<file path="src/rtl/and_gate_unit.sv">
// Bitwise 2/3/4-input AND with combinational outputs and enable-loaded registered copies.
// q_valid marks that the registered copies hold a result loaded since the last reset.
module and_gate_unit #(
   parameter int WIDTH = 1
) (
   input  logic             clk,
   input  logic             rst,
   input  logic             en,
   input  logic [WIDTH-1:0] i_1,
   input  logic [WIDTH-1:0] i_2,
   input  logic [WIDTH-1:0] i_3,
   input  logic [WIDTH-1:0] i_4,
   output logic [WIDTH-1:0] o,
   output logic [WIDTH-1:0] o_3,
   output logic [WIDTH-1:0] o_4,
   output logic [WIDTH-1:0] q,
   output logic [WIDTH-1:0] q_3,
   output logic [WIDTH-1:0] q_4,
   output logic             q_valid
);

   generate
      if (WIDTH < 1 || WIDTH > 64) begin : g_width_check
         $error("and_gate_unit: WIDTH must be in 1..64");
      end
   endgenerate

   // The wider products reuse the narrower ones so the AND tree is shared.
   assign o   = i_1 & i_2;
   assign o_3 = o & i_3;
   assign o_4 = o_3 & i_4;

   always_ff @(posedge clk) begin
      if (rst) begin
         q       <= '0;
         q_3     <= '0;
         q_4     <= '0;
         q_valid <= 1'b0;
      end else if (en) begin
         q       <= o;
         q_3     <= o_3;
         q_4     <= o_4;
         q_valid <= 1'b1;
      end
   end

endmodule

</file>
<file path="config.mk">
export PLATFORM = asap7
export DESIGN_NAME = and_gate_unit
export DESIGN_NICKNAME = d
export VERILOG_FILES = /design/src/rtl/and_gate_unit.sv
export SDC_FILE = /design/constraint.sdc
export NUM_CORES = 1
export LEC_CHECK = 0
export BUFFER_PORTS_ARGS = -buffer_cell BUFx4_ASAP7_75t_R
export CAP_MARGIN = 30
export CORE_AREA = 1.5 1.5 5.6 5.8
export CORNER = WC
export DETAILED_ROUTE_END_ITERATION = 7
export DIE_AREA = 0 0 7.1 7.3
export HOLD_SLACK_MARGIN = 6.0
export PLACE_DENSITY_LB_ADDON = 0.15
export SLEW_MARGIN = 20
export SYNTH_ARGS = -nofsm -noshare
export SYNTH_HDL_FRONTEND = slang
export SYNTH_SLANG_ARGS = --single-unit
</file>
<file path="constraint.sdc">
# times in ps, capacitances in fF
create_clock -name clk -period 170 [get_ports clk]
set_clock_uncertainty 10 [all_clocks]
set_input_delay 25.5 -clock clk [delete_from_list [all_inputs] [get_ports clk]]
set_output_delay 25.5 -clock clk [all_outputs]
set_load 2 [all_outputs]
</file>
# Yosys cells after proc, flatten, opt, wreduce, memory -nomap -nowiden
# Cells that the tools add are included.
# op_classes
bitwise	3
# ops
cell	n
1-bit AND	3
# totals
input_bits	7
register_bits	4
wordCells	7
out_inout_bits	7

# Logic depth before layout (Yosys ltp)
# depth
ltp_word	3
depth_mapped	3
mapped_depth_nobuf	2

# Worst setup path before layout
# Ideal clock, no wire load.
# synth_path
path_type	register -> register
startpoint	register, netlist name q_valid
endpoint	register q_valid
arrival_ps	133.6
stages_incl_launch_ff	3
synth_period_minus_slack_ps	171.9
required_ps	131.7
n_path_buf	0
setup_time_ps	28.3
setup_slack_ps	-1.9
cell_sequence	DFFHQNx1 > INVx1 > OA21x2
# synth_lines
element	line	text
to (signal assigned)	38	q_valid <= 1'b0;
to (signal assigned)	43	q_valid <= 1'b1;
to (decl)	19	output logic q_valid

# Final worst setup path
# layout_path
startpoint	register q
endpoint	output q
# layout_lines
element	line	text
from (decl)	16	output logic [WIDTH-1:0] q,
from (signal assigned)	40	q <= o;
# No word-level cell between the ends.

==> flow_summary_export.csv <==
group,metric,value,unit
route,ant_nets,0,
cts,insertion_delay,50,ps
die,rows,15,
die,io_pins,14,
route,dr.pass1.iters,2,
worst_setup_path,crit_chain,"INVx1 -> BUFx6f",
place,port_buffers,13,
cts,clock_sinks,4,
finish,nFillCells,99,
route,routed_wl,83,µm
worst_setup_path,cp.arrival,181,ps
worst_hold_path,hold_end,"q_4$_SDFFE_PP0P_",
power_and_ir_drop,power.density,9409,mW/mm²
timing,rsz0062_at_grt,"yes",
finish,diodes,0,
worst_setup_path,crit_required,135,ps
finish,fin_nets,54,
cts,clockBufferDepth,2,
die,die_area,51.83,µm²
synthesis,synth_area_leaders,"DFFHQNx1, OA21x2, AND5x2",
global_route,grt-ovfl-total,0,
synthesis,synth_fp_nets,30,
timing,worstMarginPinSlew,42.72,ps
timing,worst_slack,-46.86,ps
synthesis,ys_async_sr_fraction,0,%
cts,root_buffer,"BUFx2",
worst_setup_path,end_kind,"output port",
place,dpl.cell_count,65,
synthesis,yosysSeqAreaShare,39.41,%
global_route,grt_pass1_vias,334,
finish,final_core_util,40.62,%
worst_setup_path,slowest_delay,80,ps
timing,fmax,4611,MHz
cts,cts_buffers,3,
synthesis,yosys_warnings,1,
global_route,grt_pass1_wl,141,µm
worst_setup_path,critPathKind,"reg -> out",
synthesis,yosysTopAreaCell,"DFFHQNx1",
cts,htreeDepth,1,
timing,slew_headroom,86.65,%
finish,stdcell_count,75,
die,core_region_area,16.40,µm²
timing,setup_viol,9,
worst_setup_path,r2r_end,"q$_SDFFE_PP0P_",
synthesis,synth_common_cells,"INVx1, DFFHQNx1, OA21x2",
cts,hold_buffers,0,
timing,finalHoldViolations,0,
power_and_ir_drop,power_leakage,108.0,nW
worst_setup_path,cp_max_fo,2,
route,drc,0,
synthesis,post-synth-top-count-cell,"INVx1",
finish,area_delta_synth_final,125.1,%
synthesis,synth-seq-cells,4,
route,num_vias,266,
power_and_ir_drop,irDropWorstVdd,2.711,mV
synthesis,netlist_area,2.960,µm²
synthesis,synthCells,23,
worst_hold_path,worstHoldPathCells,3,
synthesis,syn_area_per_cell,0.1287,µm²
worst_setup_path,r2r_setup_slack,-22,ps
synthesis,ys_types,10,
die,die_width,7.100,µm
cts,cts.clk_slew.worst_paths,15,ps
worst_setup_path,r2r_cells,3,
worst_setup_path,cp_slowest_cell,"DFFHQNx1",
status,failed_checks,"setup timing",
worst_hold_path,min-delay-start,"rst",
die,chipHeight,7.300,µm
cts,cts_tree,"done",
finish,drive_gt1_share,71.11,%
timing,drv_slew,0,
route,vias_per_cell,3.547,
flow_run,drv_cap,0,
synthesis,yosysTopAreaCellShare,39.41,%
power_and_ir_drop,totalPowerFinal,62.69,µW
place,gp_congestion,0.4820,
global_route,grt_max_degree,8,
route,routedWlPerCell,1.107,µm
route,drt_iter0_drc,2,
worst_setup_path,startpoint_type,"register",
status,status,"finished with violations",
worst_setup_path,timing.rr.start,"q$_SDFFE_PP0P_",
timing,whs,20.17,ps
die,initial_core_util,18.05,%
timing,layout_min_cycle_time,216.9,ps
global_route,grt_util_all_layers,2.265,%
worst_hold_path,hp-class,"in -> reg",
synthesis,synth_ff_type,"DFFHQNx1",
timing,timing.final.crit_share,127.6,%
## critical path, delay by kind of cell (launching register included)
family,cells,cell delay [ps]
flops,1,80
buf+inv,2,51
## metal layers
metal,GRT usage [%],wire length [µm],vias up
M1,-,-,118
M2,3.647,31,125
M3,4.477,39,16
M4,1.379,7,7
M5,1.696,4,0
M6,0,0,0
M7,0,0,-
## registers in the layout, indices dropped and copies added, names as in the netlist
register,count
q,1
q_4,1
q_3,1
q_valid,1
## power breakdown
part	total (mW)	internal (mW)	leakage (nW)	switching, mW
combinational	0.0170	0.0114	94.4	0.00555
sequential	0.0235	0.0230	10.7	0.000404
clock	0.0222	0.0138	2.83	0.00842
## kinds of logic after synthesis
family | after synthesis | share of synthesized area [%]
AO/OA/AOI/OAI | 4 | 13.79
buffers and inverters | 6 | 12.32
AND/OR/NAND/NOR | 9 | 34.48
flip-flops | 4 | 39.41
## how the worst max path moves through the flow
stage                               from  slack [ps]  depth (start not counted)              to
after CTS                 q$_SDFFE_PP0P_         -48                          2               q
after detailed placement             i_2         -33                          4             o_4
after global routing      q$_SDFFE_PP0P_         -54                          2               q
after global placement               i_2         -32                          4             o_4
final                     q$_SDFFE_PP0P_         -47                          2               q
after floorplan           q$_SDFFE_PP0P_           4                          2  q$_SDFFE_PP0P_
## through the flow
stage / worst slack [ps] / TNS (ps) / area [µm²]
6_report: -46.86 / -240.4 / 6.663
3_3_place_gp: -31.94 / -77.67 / 5.030
2_1_floorplan: 3.791 / 0 / 2.974
4_1_cts: -48.15 / -246.7 / 6.503
5_1_grt: -54.47 / -291.8 / 6.663
3_5_place_dp: -32.75 / -82.12 / 5.030
## placed cells by master, fill, tap and decap left out
cell type,count
BUFx2,7
BUFx4,5
BUFx6f,5
INVx1,4
OA21x2,4
DFFHQNx1,4
NOR2x1,3
BUFx12f,3
BUFx3,3
INVx2,1
AND3x4,1
AND2x4,1
AND2x2,1
AND3x1,1
AND4x1,1
AND5x2,1
## timing repair
action,in CTS,in global routing
setup endpoints to repair,7,9
gates resized for setup,22,3
setup buffers,7,1
pin swaps,3,1
## cell type report
type | count | area (µm²) | share of cell area [%]
sequential | 4 | 1.166 | 17.51
multi-input combinational | 13 | 1.589 | 23.85
clock buffer | 3 | 0.2187 | 3.282
inverter | 5 | 0.2333 | 3.501
tap | 30 | 0.8748 | 13.13
timing repair buffer | 20 | 2.581 | 38.73
Note: power is estimated with default switching activity, not from simulation.
